This run uses the ASAP7 PDK with modified .lib files. The gates' delay, capacitance and power values were changed, so the results differ from those of the original ASAP7. The other PDK files (.lef, .gds, wire RC) are unchanged.

<file path="config.mk">
export PLATFORM = asap7
export DESIGN_NAME = uart_rx_system_flat
export DESIGN_NICKNAME = d
export VERILOG_FILES = /design/src/rtl/uart_rx_system_if.sv /design/src/rtl/uart_rx_system.sv /design/src/flat_wrapper.sv
export SDC_FILE = /design/constraint.sdc
export NUM_CORES = 1
export LEC_CHECK = 0
export ABC_AREA = 1
export BUFFER_PORTS_ARGS = -buffer_cell BUFx2_ASAP7_75t_R
export CORE_ASPECT_RATIO = 0.75
export CORE_UTILIZATION = 35
export CORNER = TC
export CTS_BUF_LIST = BUFx4_ASAP7_75t_R
export CTS_CLUSTER_SIZE = 40
export DETAILED_ROUTE_END_ITERATION = 16
export PLACE_DENSITY = 0.5
export SETUP_SLACK_MARGIN = 30.0
export SKIP_LAST_GASP = 1
export SYNTH_ARGS = -nofsm -noshare
export SYNTH_HDL_FRONTEND = slang
export SYNTH_SLANG_ARGS = --single-unit
export TC_NLDM_LIB_FILES = /design/modified/asap7sc7p5t_AO_RVT_TT_nldm_211120.lib /design/modified/asap7sc7p5t_INVBUF_RVT_TT_nldm_220122.lib /design/modified/asap7sc7p5t_OA_RVT_TT_nldm_211120.lib /design/modified/asap7sc7p5t_SIMPLE_RVT_TT_nldm_211120.lib /design/modified/asap7sc7p5t_SEQ_RVT_TT_nldm_220123.lib
</file>
<file path="constraint.sdc">
# times in ps, capacitances in fF
create_clock -name clk -period 189 [get_ports clk]
set_input_delay 18.9 -clock clk [delete_from_list [all_inputs] [get_ports clk]]
set_output_delay 18.9 -clock clk [all_outputs]
set_load 0.5 [all_outputs]
</file>
<file path="src/rtl/uart_rx_system_if.sv">
// Bundle of the UART receiver's serial input, divisor and received-byte outputs.
//
// Handshake: byte_ready is a one-cycle valid with no ready/backpressure. The
// consumer must take data_out in the byte_ready cycle or any later cycle, since
// data_out holds until the next good frame replaces it. state_dbg mirrors the
// receive FSM state (0=IDLE, 1=START, 2=DATA, 3=STOP) for observation only.
`timescale 1ns/1ps
interface uart_rx_system_if #(
  parameter int DVSR_WIDTH = 11
);
  logic                  serial_in;
  logic [DVSR_WIDTH-1:0] dvsr;
  logic [7:0]            data_out;
  logic                  byte_ready;
  logic [1:0]            state_dbg;

  modport master (
    output serial_in,
    output dvsr,
    input  data_out,
    input  byte_ready,
    input  state_dbg
  );

  modport slave (
    input  serial_in,
    input  dvsr,
    output data_out,
    output byte_ready,
    output state_dbg
  );
endinterface

</file>
<file path="src/rtl/uart_rx_system.sv">
// UART 8N1 receiver: programmable sample-tick generator, two-flop input
// synchroniser and a 16x oversampling receive FSM that centres each sample
// on the middle of its bit.
`timescale 1ns/1ps
module uart_rx_system #(
  parameter int DVSR_WIDTH = 11,
  parameter int OVERSAMPLE = 16
) (
  input logic             clk,
  input logic             rst,
  uart_rx_system_if.slave bus
);

  typedef enum logic [1:0] {
    IDLE  = 2'd0,
    START = 2'd1,
    DATA  = 2'd2,
    STOP  = 2'd3
  } state_t;

  // Sample index where the start bit is re-checked (its midpoint) and the
  // last sample index of a whole bit.
  localparam logic [3:0] S_MID  = 4'(OVERSAMPLE / 2 - 1);
  localparam logic [3:0] S_LAST = 4'(OVERSAMPLE - 1);

  // Synchroniser
  logic sync1;
  logic rx_s;

  // Tick generator
  logic [DVSR_WIDTH-1:0] tick_cnt;
  logic [DVSR_WIDTH-1:0] tick_limit;
  logic                  tick;

  // Receive FSM
  state_t     state, state_next;
  logic [3:0] s, s_next;
  logic [2:0] n, n_next;
  logic [7:0] shreg, shreg_next;
  logic [7:0] data_q, data_next;
  logic       ready_q, ready_next;

  // Two-flop synchroniser, reset to the idle-high line level.
  always_ff @(posedge clk or posedge rst) begin
    if (rst) begin
      sync1 <= 1'b1;
      rx_s  <= 1'b1;
    end else begin
      sync1 <= bus.serial_in;
      rx_s  <= sync1;
    end
  end

  // The terminal count is captured only at a wrap, so a divisor change never
  // strands the counter above a smaller new limit. A zero divisor acts as one.
  assign tick = (tick_cnt == tick_limit);

  // Free-running tick counter; reloads its limit from dvsr at every wrap.
  always_ff @(posedge clk or posedge rst) begin
    if (rst) begin
      tick_cnt   <= '0;
      tick_limit <= '0;
    end else if (tick) begin
      tick_cnt   <= '0;
      tick_limit <= (bus.dvsr == '0) ? '0 : (bus.dvsr - DVSR_WIDTH'(1));
    end else begin
      tick_cnt <= tick_cnt + DVSR_WIDTH'(1);
    end
  end

  // Receive FSM state, counters, shift register and output registers.
  always_ff @(posedge clk or posedge rst) begin
    if (rst) begin
      state   <= IDLE;
      s       <= '0;
      n       <= '0;
      shreg   <= '0;
      data_q  <= '0;
      ready_q <= 1'b0;
    end else begin
      state   <= state_next;
      s       <= s_next;
      n       <= n_next;
      shreg   <= shreg_next;
      data_q  <= data_next;
      ready_q <= ready_next;
    end
  end

  // Next-state logic: start detection, mid-bit sampling and stop-bit check.
  always_comb begin
    state_next = state;
    s_next     = s;
    n_next     = n;
    shreg_next = shreg;
    data_next  = data_q;
    ready_next = 1'b0;
    case (state)
      IDLE: begin
        if (!rx_s) begin
          state_next = START;
          s_next     = '0;
        end
      end
      START: begin
        if (tick) begin
          if (s == S_MID) begin
            if (rx_s) begin
              state_next = IDLE;
            end else begin
              state_next = DATA;
              s_next     = '0;
              n_next     = '0;
            end
          end else begin
            s_next = s + 4'd1;
          end
        end
      end
      DATA: begin
        if (tick) begin
          if (s == S_LAST) begin
            shreg_next = {rx_s, shreg[7:1]};
            s_next     = '0;
            if (n == 3'd7) begin
              state_next = STOP;
            end else begin
              n_next = n + 3'd1;
            end
          end else begin
            s_next = s + 4'd1;
          end
        end
      end
      STOP: begin
        if (tick) begin
          if (s == S_LAST) begin
            state_next = IDLE;
            s_next     = '0;
            // A low stop sample is a framing error: the byte is dropped.
            if (rx_s) begin
              data_next  = shreg;
              ready_next = 1'b1;
            end
          end else begin
            s_next = s + 4'd1;
          end
        end
      end
      default: state_next = IDLE;
    endcase
  end

  assign bus.data_out   = data_q;
  assign bus.byte_ready = ready_q;
  assign bus.state_dbg  = state;

endmodule

</file>
<file path="src/flat_wrapper.sv">
// flat-port wrapper written by rule: the top's interface ports become plain ports
module uart_rx_system_flat 
#(
  parameter int DVSR_WIDTH = 11,
  parameter int OVERSAMPLE = 16
)
  (clk, rst, bus_serial_in, bus_dvsr, bus_data_out, bus_byte_ready, bus_state_dbg);
  uart_rx_system_if #(.DVSR_WIDTH(DVSR_WIDTH)) bus_i ();
  input logic clk;
  input logic rst;
  input wire logic [$bits(bus_i.serial_in)-1:0] bus_serial_in;
  input wire logic [$bits(bus_i.dvsr)-1:0] bus_dvsr;
  output wire logic [$bits(bus_i.data_out)-1:0] bus_data_out;
  output wire logic [$bits(bus_i.byte_ready)-1:0] bus_byte_ready;
  output wire logic [$bits(bus_i.state_dbg)-1:0] bus_state_dbg;
  assign bus_i.serial_in = bus_serial_in;
  assign bus_i.dvsr = bus_dvsr;
  assign bus_data_out = bus_i.data_out;
  assign bus_byte_ready = bus_i.byte_ready;
  assign bus_state_dbg = bus_i.state_dbg;
  uart_rx_system #(.DVSR_WIDTH(DVSR_WIDTH), .OVERSAMPLE(OVERSAMPLE)) u_core (.clk(clk), .rst(rst), .bus(bus_i));
endmodule
</file>
<file path="asap7_excerpts/config.mk">
# Excerpt of asap7/config.mk
# A value set with ?= is a default, which the design's own settings replace.
export DONT_USE_CELLS          = *x1p*_ASAP7* *xp*_ASAP7*
export DONT_USE_CELLS          += SDF* ICG*
export MIN_ROUTING_LAYER       ?= M2
export MIN_CLK_ROUTING_LAYER   ?= M4
export MAX_ROUTING_LAYER       ?= M7
</file>
<file path="asap7_excerpts/tech.lef">
# Excerpt of asap7/lef/asap7_tech_1x_201209.lef
LAYER M2
  TYPE ROUTING ;
  DIRECTION HORIZONTAL ;
  WIDTH 0.018 ;
  PITCH 0.045 0.036 ;
END M2
LAYER M3
  TYPE ROUTING ;
  DIRECTION VERTICAL ;
  PITCH 0.036 ;
  WIDTH 0.018 ;
END M3
LAYER M4
  TYPE ROUTING ;
  DIRECTION HORIZONTAL ;
  PITCH 0.048 ;
  WIDTH 0.024 ;
END M4
LAYER M5
  TYPE ROUTING ;
  DIRECTION VERTICAL ;
  PITCH 0.048 ;
  WIDTH 0.024 ;
END M5
LAYER M6
  TYPE ROUTING ;
  DIRECTION HORIZONTAL ;
  PITCH 0.064 ;
  WIDTH 0.032 ;
END M6
LAYER M7
  TYPE ROUTING ;
  DIRECTION VERTICAL ;
  PITCH 0.064 ;
  WIDTH 0.032 ;
  TYPE ROUTING ;
  DIRECTION VERTICAL ;
END M7
# Excerpt of asap7/lef/asap7sc7p5t_28_R_1x_220121a.lef
SITE asap7sc7p5t
  CLASS CORE ;
  SIZE 0.054 BY 0.270 ;
END asap7sc7p5t
</file>
<file path="asap7_excerpts/setRC.tcl">
# Excerpt of asap7/setRC.tcl
# Resistance in kohm and capacitance in fF, per um of wire. Final timing uses extracted values instead.
set_layer_rc -layer M2 -resistance 4.62311E-02 -capacitance 1.84542E-01
set_layer_rc -layer M3 -resistance 3.63251E-02 -capacitance 1.53955E-01
set_layer_rc -layer M4 -resistance 2.03083E-02 -capacitance 1.89434E-01
set_layer_rc -layer M5 -resistance 1.93005E-02 -capacitance 1.71593E-01
set_layer_rc -layer M6 -resistance 1.18619E-02 -capacitance 1.76146E-01
set_layer_rc -layer M7 -resistance 1.25311E-02 -capacitance 1.47030E-01
set_wire_rc -signal -resistance 3.23151E-02 -capacitance 1.73323E-01
set_wire_rc -clock -resistance 5.13971E-02 -capacitance 1.44549E-01
</file>
<file path="asap7_excerpts/modified/cells.lib">
/* Modified .lib (not the original ASAP7 values) */
/* Excerpt of the modified library that the flow read. It holds, for a selection of cell families,
   the type with the most total area after synthesis (run 1). It also covers part of the worst setup
   path after layout (run 1). Delay tables are given for some arcs of that path, cut to the rows and
   columns near its slews and loads. Of an arc's conditions, only those that set its delay on the
   path are kept. Further tables are examples, with their first few index points only. All files
   have the units and conditions of the first. Other cells, attributes and tables are omitted. */
/* /design/modified/asap7sc7p5t_AO_RVT_TT_nldm_211120.lib (modified) */
library (asap7sc7p5t_AO_RVT_TT_nldm_211120) {
  delay_model : table_lookup;
  capacitive_load_unit (1,ff);
  leakage_power_unit : "1pW";
  time_unit : "1ps";
  voltage_unit : "1V";
  nom_voltage : 0.7;
  lu_table_template (delay_template_7x7_x1) {
    variable_1 : input_net_transition;
    variable_2 : total_output_net_capacitance;
  }
  power_lut_template (power_template_7x7_x1) {
    variable_1 : input_transition_time;
    variable_2 : total_output_net_capacitance;
  }
  cell (AOI21x1_ASAP7_75t_R) {
    area : 0.11664;
    leakage_power () {
      value : 220.909;
    }
    pin (Y) {
      direction : output;
      function : "(!A1 * !B) + (!A2 * !B)";
      max_capacitance : 23.04;
      timing () {
        related_pin : "A2";
        timing_sense : negative_unate;
        timing_type : combinational;
        cell_rise (delay_template_7x7_x1) {
          index_1 ("5, 10");
          index_2 ("0.72, 1.44");
          values ( \
            "5.33177, 6.8029", \
            "6.04484, 7.53412" \
          );
        }
      }
      internal_power () {
        related_pin : "B";
        when : "(!A1 * !A2)";
        rise_power (power_template_7x7_x1) {
          index_1 ("5, 10, 20");
          index_2 ("0.36, 0.72");
          values ( \
            "0.388095, 0.394134", \
            "0.379305, 0.386816", \
            "0.378905, 0.378811" \
          );
        }
      }
    }
    pin (A1) {
      direction : input;
      capacitance : 1.40178;
      rise_capacitance : 1.38453;
      fall_capacitance : 1.40178;
    }
    pin (A2) {
      direction : input;
      capacitance : 1.21374;
      rise_capacitance : 1.21374;
      fall_capacitance : 1.21271;
    }
    pin (B) {
      direction : input;
      capacitance : 1.42931;
      rise_capacitance : 1.42931;
      fall_capacitance : 1.42682;
    }
  }
}
/* /design/modified/asap7sc7p5t_INVBUF_RVT_TT_nldm_220122.lib (modified) */
library (asap7sc7p5t_INVBUF_RVT_TT_nldm_211120) {
  lu_table_template (delay_template_7x7_x1) {
    variable_1 : input_net_transition;
    variable_2 : total_output_net_capacitance;
  }
  power_lut_template (power_template_7x7_x1) {
    variable_1 : input_transition_time;
    variable_2 : total_output_net_capacitance;
  }
  cell (BUFx3_ASAP7_75t_R) {
    area : 0.08748;
    pin (Y) {
      direction : output;
      function : "A";
      max_capacitance : 92.16;
      timing () {
        related_pin : "A";
        timing_sense : positive_unate;
        timing_type : combinational;
        cell_rise (delay_template_7x7_x1) {
          index_1 ("20, 40");
          index_2 ("1.44, 2.88");
          values ( \
            "15.7075, 17.5334", \
            "19.7329, 21.6131" \
          );
        }
      }
    }
    pin (A) {
      direction : input;
      capacitance : 0.648478;
      rise_capacitance : 0.648478;
      fall_capacitance : 0.648453;
    }
  }
  cell (BUFx6f_ASAP7_75t_R) {
    area : 0.1458;
    leakage_power () {
      value : 1002.72;
    }
    pin (Y) {
      direction : output;
      function : "A";
      max_capacitance : 184.32;
    }
    pin (A) {
      direction : input;
      capacitance : 1.23896;
      rise_capacitance : 1.23774;
      fall_capacitance : 1.23896;
    }
  }
  cell (INVx1_ASAP7_75t_R) {
    area : 0.04374;
    leakage_power () {
      value : 64.4601;
    }
    pin (Y) {
      direction : output;
      function : "!A";
      max_capacitance : 46.08;
      timing () {
        related_pin : "A";
        timing_sense : negative_unate;
        timing_type : combinational;
        cell_rise (delay_template_7x7_x1) {
          index_1 ("5, 10, 20");
          index_2 ("0.72, 1.44, 2.88");
          values ( \
            "4.835, 6.88887, 10.9028", \
            "6.08955, 8.13113, 12.119", \
            "8.11524, 10.688, 14.8152" \
          );
        }
      }
      internal_power () {
        related_pin : "A";
        rise_power (power_template_7x7_x1) {
          index_1 ("5, 10");
          index_2 ("0.72, 1.44");
          values ( \
            "0.113066, 0.116024", \
            "0.1081, 0.110891" \
          );
        }
      }
    }
    pin (A) {
      direction : input;
      capacitance : 0.836903;
      rise_capacitance : 0.836903;
      fall_capacitance : 0.836523;
    }
  }
}
/* /design/modified/asap7sc7p5t_OA_RVT_TT_nldm_211120.lib (modified) */
library (asap7sc7p5t_OA_RVT_TT_nldm_211120) {
  lu_table_template (delay_template_7x7_x1) {
    variable_1 : input_net_transition;
    variable_2 : total_output_net_capacitance;
  }
  cell (OAI21x1_ASAP7_75t_R) {
    area : 0.11664;
    leakage_power () {
      value : 194.718;
    }
    pin (Y) {
      direction : output;
      function : "(!A1 * !A2) + (!B)";
      max_capacitance : 46.08;
      timing () {
        related_pin : "A1";
        timing_sense : negative_unate;
        timing_type : combinational;
        cell_rise (delay_template_7x7_x1) {
          index_1 ("5, 10, 20");
          index_2 ("0.72, 1.44");
          values ( \
            "6.19896, 7.90884", \
            "7.10916, 8.8362", \
            "8.99712, 10.8138" \
          );
        }
      }
    }
    pin (A1) {
      direction : input;
      capacitance : 1.17914;
      rise_capacitance : 1.17914;
      fall_capacitance : 1.16287;
    }
    pin (A2) {
      direction : input;
      capacitance : 1.00965;
      rise_capacitance : 1.00965;
      fall_capacitance : 1.00957;
    }
    pin (B) {
      direction : input;
      capacitance : 1.32573;
      rise_capacitance : 1.32346;
      fall_capacitance : 1.32573;
    }
  }
}
/* /design/modified/asap7sc7p5t_SIMPLE_RVT_TT_nldm_211120.lib (modified) */
library (asap7sc7p5t_SIMPLE_RVT_TT_nldm_211120) {
  lu_table_template (delay_template_7x7_x1) {
    variable_1 : input_net_transition;
    variable_2 : total_output_net_capacitance;
  }
  cell (AND2x2_ASAP7_75t_R) {
    area : 0.08748;
    pin (Y) {
      direction : output;
      function : "(A * B)";
      max_capacitance : 92.16;
      timing () {
        related_pin : "A";
        timing_sense : positive_unate;
        timing_type : combinational;
        cell_fall (delay_template_7x7_x1) {
          index_1 ("10, 20, 40");
          index_2 ("1.44, 2.88");
          values ( \
            "13.6868, 15.7208", \
            "16.0143, 17.9748", \
            "20.1979, 22.2149" \
          );
        }
      }
    }
    pin (A) {
      direction : input;
      capacitance : 0.454326;
      rise_capacitance : 0.454326;
      fall_capacitance : 0.441897;
    }
    pin (B) {
      direction : input;
      capacitance : 0.494743;
      rise_capacitance : 0.494463;
      fall_capacitance : 0.494743;
    }
  }
  cell (AND3x1_ASAP7_75t_R) {
    area : 0.08748;
    leakage_power () {
      value : 264.999;
    }
    pin (Y) {
      direction : output;
      function : "(A * B * C)";
      max_capacitance : 46.08;
    }
    pin (A) {
      direction : input;
      capacitance : 0.55437;
      rise_capacitance : 0.553756;
      fall_capacitance : 0.55437;
    }
    pin (B) {
      direction : input;
      capacitance : 0.519834;
      rise_capacitance : 0.519834;
      fall_capacitance : 0.508635;
    }
    pin (C) {
      direction : input;
      capacitance : 0.519153;
      rise_capacitance : 0.519153;
      fall_capacitance : 0.50692;
    }
  }
  cell (NAND2x1_ASAP7_75t_R) {
    area : 0.08748;
    leakage_power () {
      value : 185.208;
    }
    pin (Y) {
      direction : output;
      function : "(!A) + (!B)";
      max_capacitance : 46.08;
    }
    pin (A) {
      direction : input;
      capacitance : 1.02979;
      rise_capacitance : 1.02979;
      fall_capacitance : 0.99213;
    }
    pin (B) {
      direction : input;
      capacitance : 1.02994;
      rise_capacitance : 1.0284;
      fall_capacitance : 1.02994;
    }
  }
  cell (NAND3x2_ASAP7_75t_R) {
    area : 0.2916;
    pin (Y) {
      direction : output;
      function : "(!A) + (!B) + (!C)";
      max_capacitance : 92.16;
      timing () {
        related_pin : "A";
        timing_sense : negative_unate;
        timing_type : combinational;
        cell_rise (delay_template_7x7_x1) {
          index_1 ("20, 40, 80");
          index_2 ("2.88, 5.76, 11.52");
          values ( \
            "11.7724, 15.6771, 23.2785", \
            "15.6056, 20.23, 27.7729", \
            "21.21, 27.4412, 37.0717" \
          );
        }
      }
    }
    pin (A) {
      direction : input;
      capacitance : 2.74959;
      rise_capacitance : 2.74107;
      fall_capacitance : 2.74959;
    }
    pin (B) {
      direction : input;
      capacitance : 2.68774;
      rise_capacitance : 2.68774;
      fall_capacitance : 2.58186;
    }
    pin (C) {
      direction : input;
      capacitance : 2.48006;
      rise_capacitance : 2.48006;
      fall_capacitance : 2.35843;
    }
  }
  cell (NOR2x1_ASAP7_75t_R) {
    area : 0.08748;
    leakage_power () {
      value : 201.874;
    }
    pin (Y) {
      direction : output;
      function : "(!A * !B)";
      max_capacitance : 46.08;
      timing () {
        related_pin : "B";
        timing_sense : negative_unate;
        timing_type : combinational;
        cell_fall (delay_template_7x7_x1) {
          index_1 ("10, 20");
          index_2 ("2.88, 5.76");
          values ( \
            "12.1692, 19.0762", \
            "14.7016, 21.6813" \
          );
        }
      }
    }
    pin (A) {
      direction : input;
      capacitance : 1.28174;
      rise_capacitance : 1.23359;
      fall_capacitance : 1.28174;
    }
    pin (B) {
      direction : input;
      capacitance : 1.30199;
      rise_capacitance : 1.30199;
      fall_capacitance : 1.29883;
    }
  }
  cell (OR2x2_ASAP7_75t_R) {
    area : 0.08748;
    leakage_power () {
      value : 357.443;
    }
    pin (Y) {
      direction : output;
      function : "(A) + (B)";
      max_capacitance : 92.16;
      timing () {
        related_pin : "A";
        timing_sense : positive_unate;
        timing_type : combinational;
        cell_rise (delay_template_7x7_x1) {
          index_1 ("5, 10");
          index_2 ("1.44, 2.88");
          values ( \
            "17.7556, 20.9932", \
            "19.4486, 22.7015" \
          );
        }
      }
    }
    pin (A) {
      direction : input;
      capacitance : 0.526986;
      rise_capacitance : 0.515276;
      fall_capacitance : 0.526986;
    }
    pin (B) {
      direction : input;
      capacitance : 0.541595;
      rise_capacitance : 0.541595;
      fall_capacitance : 0.540341;
    }
  }
  cell (TIEHIx1_ASAP7_75t_R) {
    area : 0.04374;
    leakage_power () {
      value : 1.10481;
    }
    pin (H) {
      direction : output;
      function : "1";
    }
  }
  cell (XNOR2x1_ASAP7_75t_R) {
    area : 0.17496;
    leakage_power () {
      value : 587.84;
    }
    pin (Y) {
      direction : output;
      function : "(A * B) + (!A * !B)";
      max_capacitance : 46.08;
      timing () {
        related_pin : "B";
        timing_sense : positive_unate;
        timing_type : combinational;
        when : "A";
        cell_fall (delay_template_7x7_x1) {
          index_1 ("20, 40, 80");
          index_2 ("0.72, 1.44, 2.88");
          values ( \
            "15.2063, 16.8308, 19.8102", \
            "19.0922, 20.7466, 23.7871", \
            "24.4626, 26.1745, 29.2356" \
          );
        }
      }
    }
    pin (A) {
      direction : input;
      capacitance : 1.47397;
      rise_capacitance : 1.44177;
      fall_capacitance : 1.47397;
    }
    pin (B) {
      direction : input;
      capacitance : 1.47086;
      rise_capacitance : 1.46028;
      fall_capacitance : 1.47086;
    }
  }
}
/* /design/modified/asap7sc7p5t_SEQ_RVT_TT_nldm_220123.lib (modified) */
library (asap7sc7p5t_SEQ_RVT_TT_nldm_220123) {
  lu_table_template (delay_template_7x7) {
    variable_1 : input_net_transition;
    variable_2 : total_output_net_capacitance;
  }
  power_lut_template (passive_power_template_7x1) {
    variable_1 : input_transition_time;
  }
  cell (DFFASRHQNx1_ASAP7_75t_R) {
    area : 0.37908;
    leakage_power () {
      value : 516.513;
    }
    pin (QN) {
      direction : output;
      function : "IQN";
      max_capacitance : 46.08;
      timing () {
        related_pin : "CLK";
        timing_sense : non_unate;
        timing_type : rising_edge;
        cell_fall (delay_template_7x7) {
          index_1 ("20, 40");
          index_2 ("2.88, 5.76, 11.52");
          values ( \
            "41.2145, 48.8705, 61.1946", \
            "44.4451, 52.1034, 64.4362" \
          );
        }
      }
    }
    pin (CLK) {
      direction : input;
      capacitance : 0.453641;
      rise_capacitance : 0.453641;
      fall_capacitance : 0.451874;
      internal_power () {
        when : "(!D * !RESETN * !SETN * !QN)";
        rise_power (passive_power_template_7x1) {
          index_1 ("5, 10");
          values ( \
            "0.400521, 0.396162" \
          );
        }
      }
    }
    pin (D) {
      direction : input;
      capacitance : 0.550445;
      rise_capacitance : 0.550445;
      fall_capacitance : 0.54758;
    }
    pin (RESETN) {
      direction : input;
      capacitance : 0.724994;
      rise_capacitance : 0.724994;
      fall_capacitance : 0.722578;
    }
    pin (SETN) {
      direction : input;
      capacitance : 1.05786;
      rise_capacitance : 1.0557;
      fall_capacitance : 1.05786;
    }
    ff (IQN,IQNN) {
      clear : "!SETN";
      clocked_on : "CLK";
      next_state : "!D";
      preset : "!RESETN";
    }
  }
}
</file>
# results with the modified .lib
# Yosys cells after proc, flatten, opt, wreduce, memory -nomap -nowiden
# Cells that the tools add are included.
# word_totals
register_bits	50
latch_bits	0
mem_bits_rw	0
rom_bits	0
in_bits	14
out_inout_bits	11
elab_cells	70
mem_count	0
# classes
add_sub_neg	4
multipliers	0
div	0
n_lt_le_gt_ge	0
n_eq_ne	18
n_shift	0
n_mux	29
bitwise	0
reduce_logical	9
# op_table
operator	n
2-to-1 mux 11 bit	2
2-to-1 mux 4 bit	5
2-to-1 mux 2 bit	9
2-to-1 mux 3 bit	6
!= test 2 x 1 -> 1 bit, second input constant	8
one-hot mux 4 bit (3 select lines)	1
adder 11 x 1 -> 11 bit, second input constant	1
equality test 11 bit	1
zero test 11 bit	1
subtractor 11 x 1 -> 11 bit, second input constant	1
one-hot mux 2 bit (4 select lines)	1
AND reduction 8 bit	1
AND reduction 7 bit	1
!= test 2 bit, second input constant	3
one-hot mux 3 bit (2 select lines)	1
adder 4 x 1 -> 4 bit, second input constant	1
equality test 2 bit, second input constant	2
equality test 4 x 3 -> 1 bit, second input constant	1
equality test 4 bit, second input constant	1
2-to-1 mux 1 bit	4
AND reduction 4 bit	1
adder 3 x 1 -> 3 bit, second input constant	1
equality test 3 bit, second input constant	1
AND reduction 3 bit	1
other kinds (5)	5

# Longest topological paths before layout
# Gate-level depths: netlist (run 1).
# logic_depth
depth_word	5
ltp_mapped	9

# Worst setup path before layout (run 1)
# Ideal clock, no wire load.
# synth_path
kind	register to register
startpoint	register u_core.tick_cnt[1]
endpoint	register u_core.shreg[0]
setup_ps	10.6
arrival_ps	154.4
required_ps	178.4
path_slack_ps	24.1
path_stages_with_launch	9
synth_period_minus_slack_ps	164.9
path_cell_list	DFFASRHQNx1 > XNOR2x1 > NAND2x1 > NOR2x2 > NAND3x2 > NOR2x2 > AND2x4 > BUFx6f > AOI21x1
# synth_between
elab_chain_cells	2
# synth_lines
item	line_no	text
start: declaration	uart_rx_system.sv:31	logic [DVSR_WIDTH-1:0] tick_cnt;
start signal: assignment	uart_rx_system.sv:67	tick_cnt <= tick_cnt + DVSR_WIDTH'(1);
equality test 11 bit	uart_rx_system.sv:56	assign tick = (tick_cnt == tick_limit);
AND reduction 3 bit (no source line)	-	
end signal: assignment	uart_rx_system.sv:84	shreg <= shreg_next;
end: declaration	uart_rx_system.sv:39	logic [7:0] shreg, shreg_next;
# Every way passes these cells.
# A chain may end at the register's enable or synchronous reset.

# Worst setup path after layout (run 1)
# layout_path
startpoint	register u_core.tick_cnt[10]
endpoint	register u_core.state[1], in the netlist u_core.bus.state_dbg[1]
# layout_between
elab_chain_cells	3
# layout_lines
item	line_no	text
equality test 11 bit *	uart_rx_system.sv:56	
!= test 2 x 1 -> 1 bit (no source line)	-	
AND reduction 8 bit (no source line) *	-	
end signal: assignment	uart_rx_system.sv:81	state <= state_next;
end: declaration	uart_rx_system.sv:36	state_t state, state_next;
# Mark *: on every way between the ends. The rest lies on a longest branch, timed or not.

# The excerpt's cells in the synthesized netlist (run 1)
# synth_cells_by_type
cell	n	total_area_um2
DFFASRHQNx1	50	18.954
AOI21x1	46	5.365
INVx1	47	2.056
NAND2x1	20	1.750
OAI21x1	15	1.750
XNOR2x1	10	1.750
NOR2x1	16	1.400
AND3x1	14	1.225
AND2x2	13	1.137
BUFx6f	4	0.583
BUFx3	4	0.350
NAND3x2	1	0.292
OR2x2	2	0.175
TIEHIx1	1	0.044
other types (17)	68	7.523
all cells	311	44.352

# Slew, load and delay along the final worst setup path (run 1)
# Loads are pin plus wire capacitance. Wire resistance can move a delay away from a plain table lookup.
# layout_launch
kind	register to register
launch_clk_at_ps	43.9
# layout_path_arcs
cell	pins	edge_in_out	wire_delay_in_ps	input_transition_ps	fanout	output_load_fF	cell_delay_ps
DFFASRHQNx1	CLK -> QN	rise -> fall	0.0	21.6	3	3.31	42.4
XNOR2x1	B -> Y	fall -> fall	0.5	24.0	1	1.35	17.4
NAND2x1	A -> Y	fall -> rise	0.2	11.0	1	1.58	10.2
NOR2x1	B -> Y	rise -> fall	0.2	13.3	2	3.53	14.4
NAND3x2	A -> Y	fall -> rise	0.4	22.5	5	8.22	19.1
BUFx3	A -> Y	rise -> rise	1.1	32.3	2	2.34	19.3
AOI21x1	A2 -> Y	rise -> fall	0.2	9.2	4	4.00	9.3
AND2x2	A -> Y	fall -> fall	0.2	17.1	1	1.45	15.3
AOI21x1	A2 -> Y	fall -> rise	0.2	6.5	1	0.75	5.6
# layout_capture
arrival_ps	199.8
required_ps	223.2
path_slack_ps	23.4

# results with the modified .lib
==> reports/results.tsv, run 1 <==
metric	value	unit
status	finished, final reports clean	
Clk pin slew, worst setup/hold paths	22	ps
Yosys top cell by area	DFFASRHQNx1	
final core occ	0.433	
Die X	15.0	um
die area	176	um2
per-cell routed wire length	1.51	um
CP Buf/Inv Count	1	
total grt overflow	0	
area added between synthesis and finish	19.5	%
H-tree levels	2	
Final Hold Viols	0	
Flop pwr share	0.584	
Leakage Power	89.5	nW
synthesized flop and latch total	50	
Final HPWL DP	541	um
worst min path class	in -> reg	
Layout fillers	662	
measured slew at the worst slew-check pin	70.1	ps
worst slack, placed	18.1	ps
Slowest-stage cell, CP	DFFASRHQNx1	
FP Rows	35	
Adder-Cell Fraction of Synth Area	0	
largest net degree at the start of global routing	41	
crit-path cells	XNOR2x1, NAND2x1, NOR2x1, NAND3x2, BUFx3, AOI21x1, AND2x2, AOI21x1	
peak supply drop	3470	uV
# clock sinks	50	
Netlist cell types	31	
Pwr Total	500	uW
Cell Area, Synth	44.4	um2
placed inst area	49.9	um2
power per cell area	9440	nW/um2
clock root buffer	BUFx4	
CTS tree	built	
maxcap violations	0	
fin crit period	166	ps
worst skew pair latency	45	ps
Sw Pwr	131	uW
CP delay by family, top	simple AND/OR/NAND/NOR gates	
compound-cell area share of the yosys netlist	0.251	
Synth async-reset ratio	1.00	
drc violations	0	
Max Slew Vio Count	0	
top cells by count, synth	DFFASRHQNx1, INVx1, AOI21x1	
top post-synthesis cells by area	DFFASRHQNx1, AOI21x1, AO21x1	
Die Ht	11.7	um
Slew HR	0.781	
I/O Buffers	24	
first-pass GRT wire length	1260	um
CP Launch Type	register	
Worst path most repeated cell	AOI21x1	
initial DRC count	66	
cell internal pwr	369	uW
syn avg cell area	0.143	um2
Final ANT Viol Nets	0	
Inst Count DP	453	
Gate power share	0.092	
drt total wl	734	um
CP endpoint kind	register	
Worst Skew	3.15	ps
Post-synth top flop	DFFASRHQNx1	
Non-Filler Cell Area, Final	53.0	um2
largest family of logic cells by synthesized area	compound AO/OA/AOI/OAI gates	
clock share of power	0.324	
CTS max path bufs	2	
total global-route track usage	0.0551	
Yosys top cell area share	0.427	
via count	2892	
Ant. Diodes	0	
M2 Wirelength	360	um
Top-Level Pins	25	
RSZ-0062 raised after global routing	true	
Fin Setup TNS	0	ps
setup violators final	0	
final worst-path cycle share	0.876	
vias per cell	5.94	
crit path kind	reg -> reg	
nets	430	
delay of the slowest critical-path stage	42	ps
final hold slack	1.78	ps
Num CTS Buffers	5	
arrival time worst endpoint	200	ps
CP max FO	5	
Initial DRT Pass Iterations	2	
Layout Cells excl Fill	487	
most frequent cell after synthesis	DFFASRHQNx1	
global placement routability congestion	0.523	
XOR/XNOR Fraction of Synth Area	0.0503	
Worst Slack Setup Final	23.4	ps
Detail Route M4 WL	43	um
Post-Syn Instances	311	
Synth Warn #	1	
M3 WL post-DR	309	um
Simple-Gate Fraction of Synth Area	0.181	
switch share	0.262	
share of layout cells above drive strength 1	0.278	
starting density of the core	0.362	
required time worst endpoint	223	ps
vias in the first global route	2714	
sequential area share after synthesis	0.427	
core box area	122	um2
fmax	6040	MHz
==> layout by cell type, fill, tap and decap left out, types with 13 or more instances in the layout <==
cell,n
AND2x2,13
AO21x1,26
AOI21x1,46
BUFx2,34
BUFx3,21
DFFASRHQNx1,50
INVx1,47
NAND2x1,20
NOR2x1,16
OAI21x1,15
TIEHIx1,50
==> metal layers <==
metal / track usage / vias up / part of all wire
M7: 0 / - / 0
M4: 0.0160 / 26 / 0.059
M5: 0.0148 / 0 / 0.029
M3: 0.0976 / 91 / 0.42
M2: 0.143 / 1633 / 0.49
M1: - / 1142 / -
M6: 0 / 0 / 0
==> repair_timing <==
item,CTS,global route
setup endpoints to repair,42,39
endpoints found under the hold margin,17,0
resized for setup,8,2
cloned,1,0
setup buffers,10,5
pin swaps,2,1
hold buffers,10,0
==> cells by family after synthesis <==
kind of cell	Yosys count
AOI/OAI and AO/OA	103
other	1
DFF	50
buffers and inverters	63
and+or+nand+nor	81
xor gates and xnor gates	13
==> layout make-up <==
type / count / area [um2] / area share
multi-input combinational: 197 / 21.5 / 0.406
inverter: 51 / 2.29 / 0.0432
clock buffer: 5 / 0.510 / 0.00963
tap: 70 / 2.04 / 0.0385
sequential: 50 / 19.0 / 0.358
timing repair buffer: 61 / 5.31 / 0.100
tie: 50 / 2.19 / 0.0413
clock inverter: 3 / 0.175 / 0.00330
==> worst paths after layout <==
kind                                      endpoint  cells past startpoint                start  slack [ps]
max                        u_core.bus.state_dbg[1]                      8  u_core.tick_cnt[10]          23
min                           u_core.tick_limit[2]                      4          bus_dvsr[1]           2
max reg2reg                u_core.bus.state_dbg[1]                      8  u_core.tick_cnt[10]          23
min reg2reg                            u_core.rx_s                      1         u_core.sync1          27
max in group asynchronous             u_core.sync1                      4                  rst         118
min in group asynchronous       u_core.tick_cnt[0]                      3                  rst           7
==> state kept, by name, summed over array words and instances, names as in the netlist <==
register and count:
u_core.shreg 8, u_core.bus.state_dbg 2, u_core.tick_cnt 11, u_core.n 3, u_core.bus.byte_ready 1, u_core.bus.data_out 8, u_core.sync1 1, u_core.tick_limit 11
u_core.s 4, u_core.rx_s 1
==> power by group through the flow <==
stage          sequential, mW  clock, mW  combinational (mW)
2_1_floorplan           0.301          0              0.0293
3_3_place_gp            0.301          0              0.0412
3_5_place_dp            0.301          0              0.0415
4_1_cts                 0.292      0.169              0.0454
5_1_grt                 0.292      0.178              0.0494
6_report                0.292      0.162              0.0462
==> worst min-delay path, cell delays in order <==
cell and delay [ps]:
BUFx2 15, OAI21x1 8, AOI21x1 4, AO21x1 10
Note: power is estimated with default switching activity, not from simulation.
==> run 2: changes to the inputs <==
CORE_ASPECT_RATIO = 2   (was 0.75)
# results with the modified .lib
==> reports/results.tsv, run 2 (same netlist as run 1, synthesis figures left out) <==
metric	value	unit
status	finished, final reports clean	
core box area	123	um2
final worst-path cycle share	0.864	
worst min path class	in -> reg	
CP max FO	4	
power per cell area	9120	nW/um2
initial DRC count	13	
Die Ht	17.9	um
vias per cell	5.23	
Worst Skew	3.73	ps
first-pass GRT wire length	1330	um
CP Launch Type	register	
Non-Filler Cell Area, Final	55.6	um2
commonest non-fill, non-tap cells in the layout	DFFASRHQNx1, TIEHIx1, INVx1, AOI21x1, BUFx2	
Final ANT Viol Nets	0	
fin crit period	163	ps
CTS tree	built	
total grt overflow	0	
Initial DRT Pass Iterations	2	
Inst Count DP	498	
fmax	6130	MHz
setup violators final	0	
Slew HR	0.799	
Pwr Total	507	uW
clock root buffer	BUFx4	
worst skew pair latency	46	ps
arrival time worst endpoint	198	ps
per-cell routed wire length	1.46	um
required time worst endpoint	224	ps
worst setup path start	u_core.tick_limit[8]	
starting density of the core	0.359	
Slowest-stage cell, CP	DFFASRHQNx1	
CP endpoint kind	register	
Top-Level Pins	25	
H-tree levels	2	
Max Slew Vio Count	0	
Leakage Power	98.2	nW
die area	178	um2
largest net degree at the start of global routing	42	
FP Rows	58	
peak supply drop	4040	uV
M4 usage	0.0119	
M3 Use GR	0.152	
M2 usage	0.0943	
drt total wl	790	um
Layout fillers	676	
Die X	9.96	um
gr busiest metal	M3	
placed inst area	51.1	um2
R2R Path Start	u_core.tick_limit[8]	
total global-route track usage	0.0589	
Num CTS Buffers	5	
Clk pin slew, worst setup/hold paths	23	ps
CTS max path bufs	2	
drc violations	0	
# clock sinks	50	
crit-path cells	XNOR2x1, NAND2x1, NOR2x1, NAND3x2, BUFx6f, OAI21x1, AND2x4, AOI21x1	
Layout Cells excl Fill	540	
RSZ-0062 raised after global routing	true	
HP Start	bus_dvsr[8]	
via count	2823	
area added between synthesis and finish	25.3	%
global placement routability congestion	0.508	
maxcap violations	0	
vias in the first global route	2877	
I/O Buffers	24	
crit path kind	reg -> reg	
Ant. Diodes	0	
nets	437	
delay of the slowest critical-path stage	39	ps
share of layout cells above drive strength 1	0.290	
measured slew at the worst slew-check pin	64.2	ps
final core occ	0.450	
Largest regs	u_core.tick_cnt: 11 flops, u_core.tick_limit: 11 flops	
Final Hold Viols	0	
Final HPWL DP	599	um
Fin Setup TNS	0	ps
-- run 2: path summary, 6_finish.rpt --
path	end	slack, ps	depth (start not counted)
worst max-delay path	u_core.n[2]	26	8
worst min-delay path	u_core.tick_limit[8]	2	4
worst max register to register	u_core.n[2]	26	8
worst min register to register	u_core.rx_s	27	1
max in group asynchronous	u_core.bus.state_dbg[1]	124	4
min in group asynchronous	u_core.tick_cnt[7]	3	3
-- run 2: final cells by class --
cell class,count,area [um2],area share
clock buffer,5,0.510,0.00918
clock inverter,3,0.204,0.00367
inverter,51,2.29,0.0412
multi-input combinational,197,21.7,0.390
sequential,50,19.0,0.341
tap,116,3.38,0.0609
tie,50,2.19,0.0393
timing repair buffer,68,6.40,0.115
-- run 2: routing by layer --
layer	up-vias	wire [um]
M1	1154	-
M2	1590	223
M3	66	511
M4	13	34
M5	0	20
M6	0	0
M7	-	0
-- run 2: repair_timing --
item	in CTS	in global routing
gates cloned	1	1
endpoints found under the setup margin	41	38
endpoints found under the hold margin	16	0
pin swaps	4	4
gates resized for setup	11	10
setup buffers	20	1
hold buffers	11	0
-- run 2: where the power goes --
part	switching (mW)	leakage (nW)	total (mW)	internal, mW
combinational	0.0263	82.6	0.0451	0.0187
sequential	0.00249	13.8	0.292	0.290
clock	0.108	1.72	0.169	0.0613
total	0.137	98.2	0.507	0.370
-- run 2: critical path: cells and delay by family (launching register included) --
kind	cells	cell delay, ps
xor+xnor	1	16
flops	1	39
buf+inv	1	17
compound gates	2	17
simple gates	4	61
-- run 2: per-stage QoR --
| step | hold WS, ps | setup slack (ps) |
|---|---|---|
| 6_report | 1.76 | 25.8 |
| 3_5_place_dp | 24.9 | 16.1 |
| 2_1_floorplan | 13.0 | 25.4 |
| 4_1_cts | 0.853 | 27.2 |
| 5_1_grt | 0.239 | 20.2 |
| 3_3_place_gp | 24.8 | 17.5 |
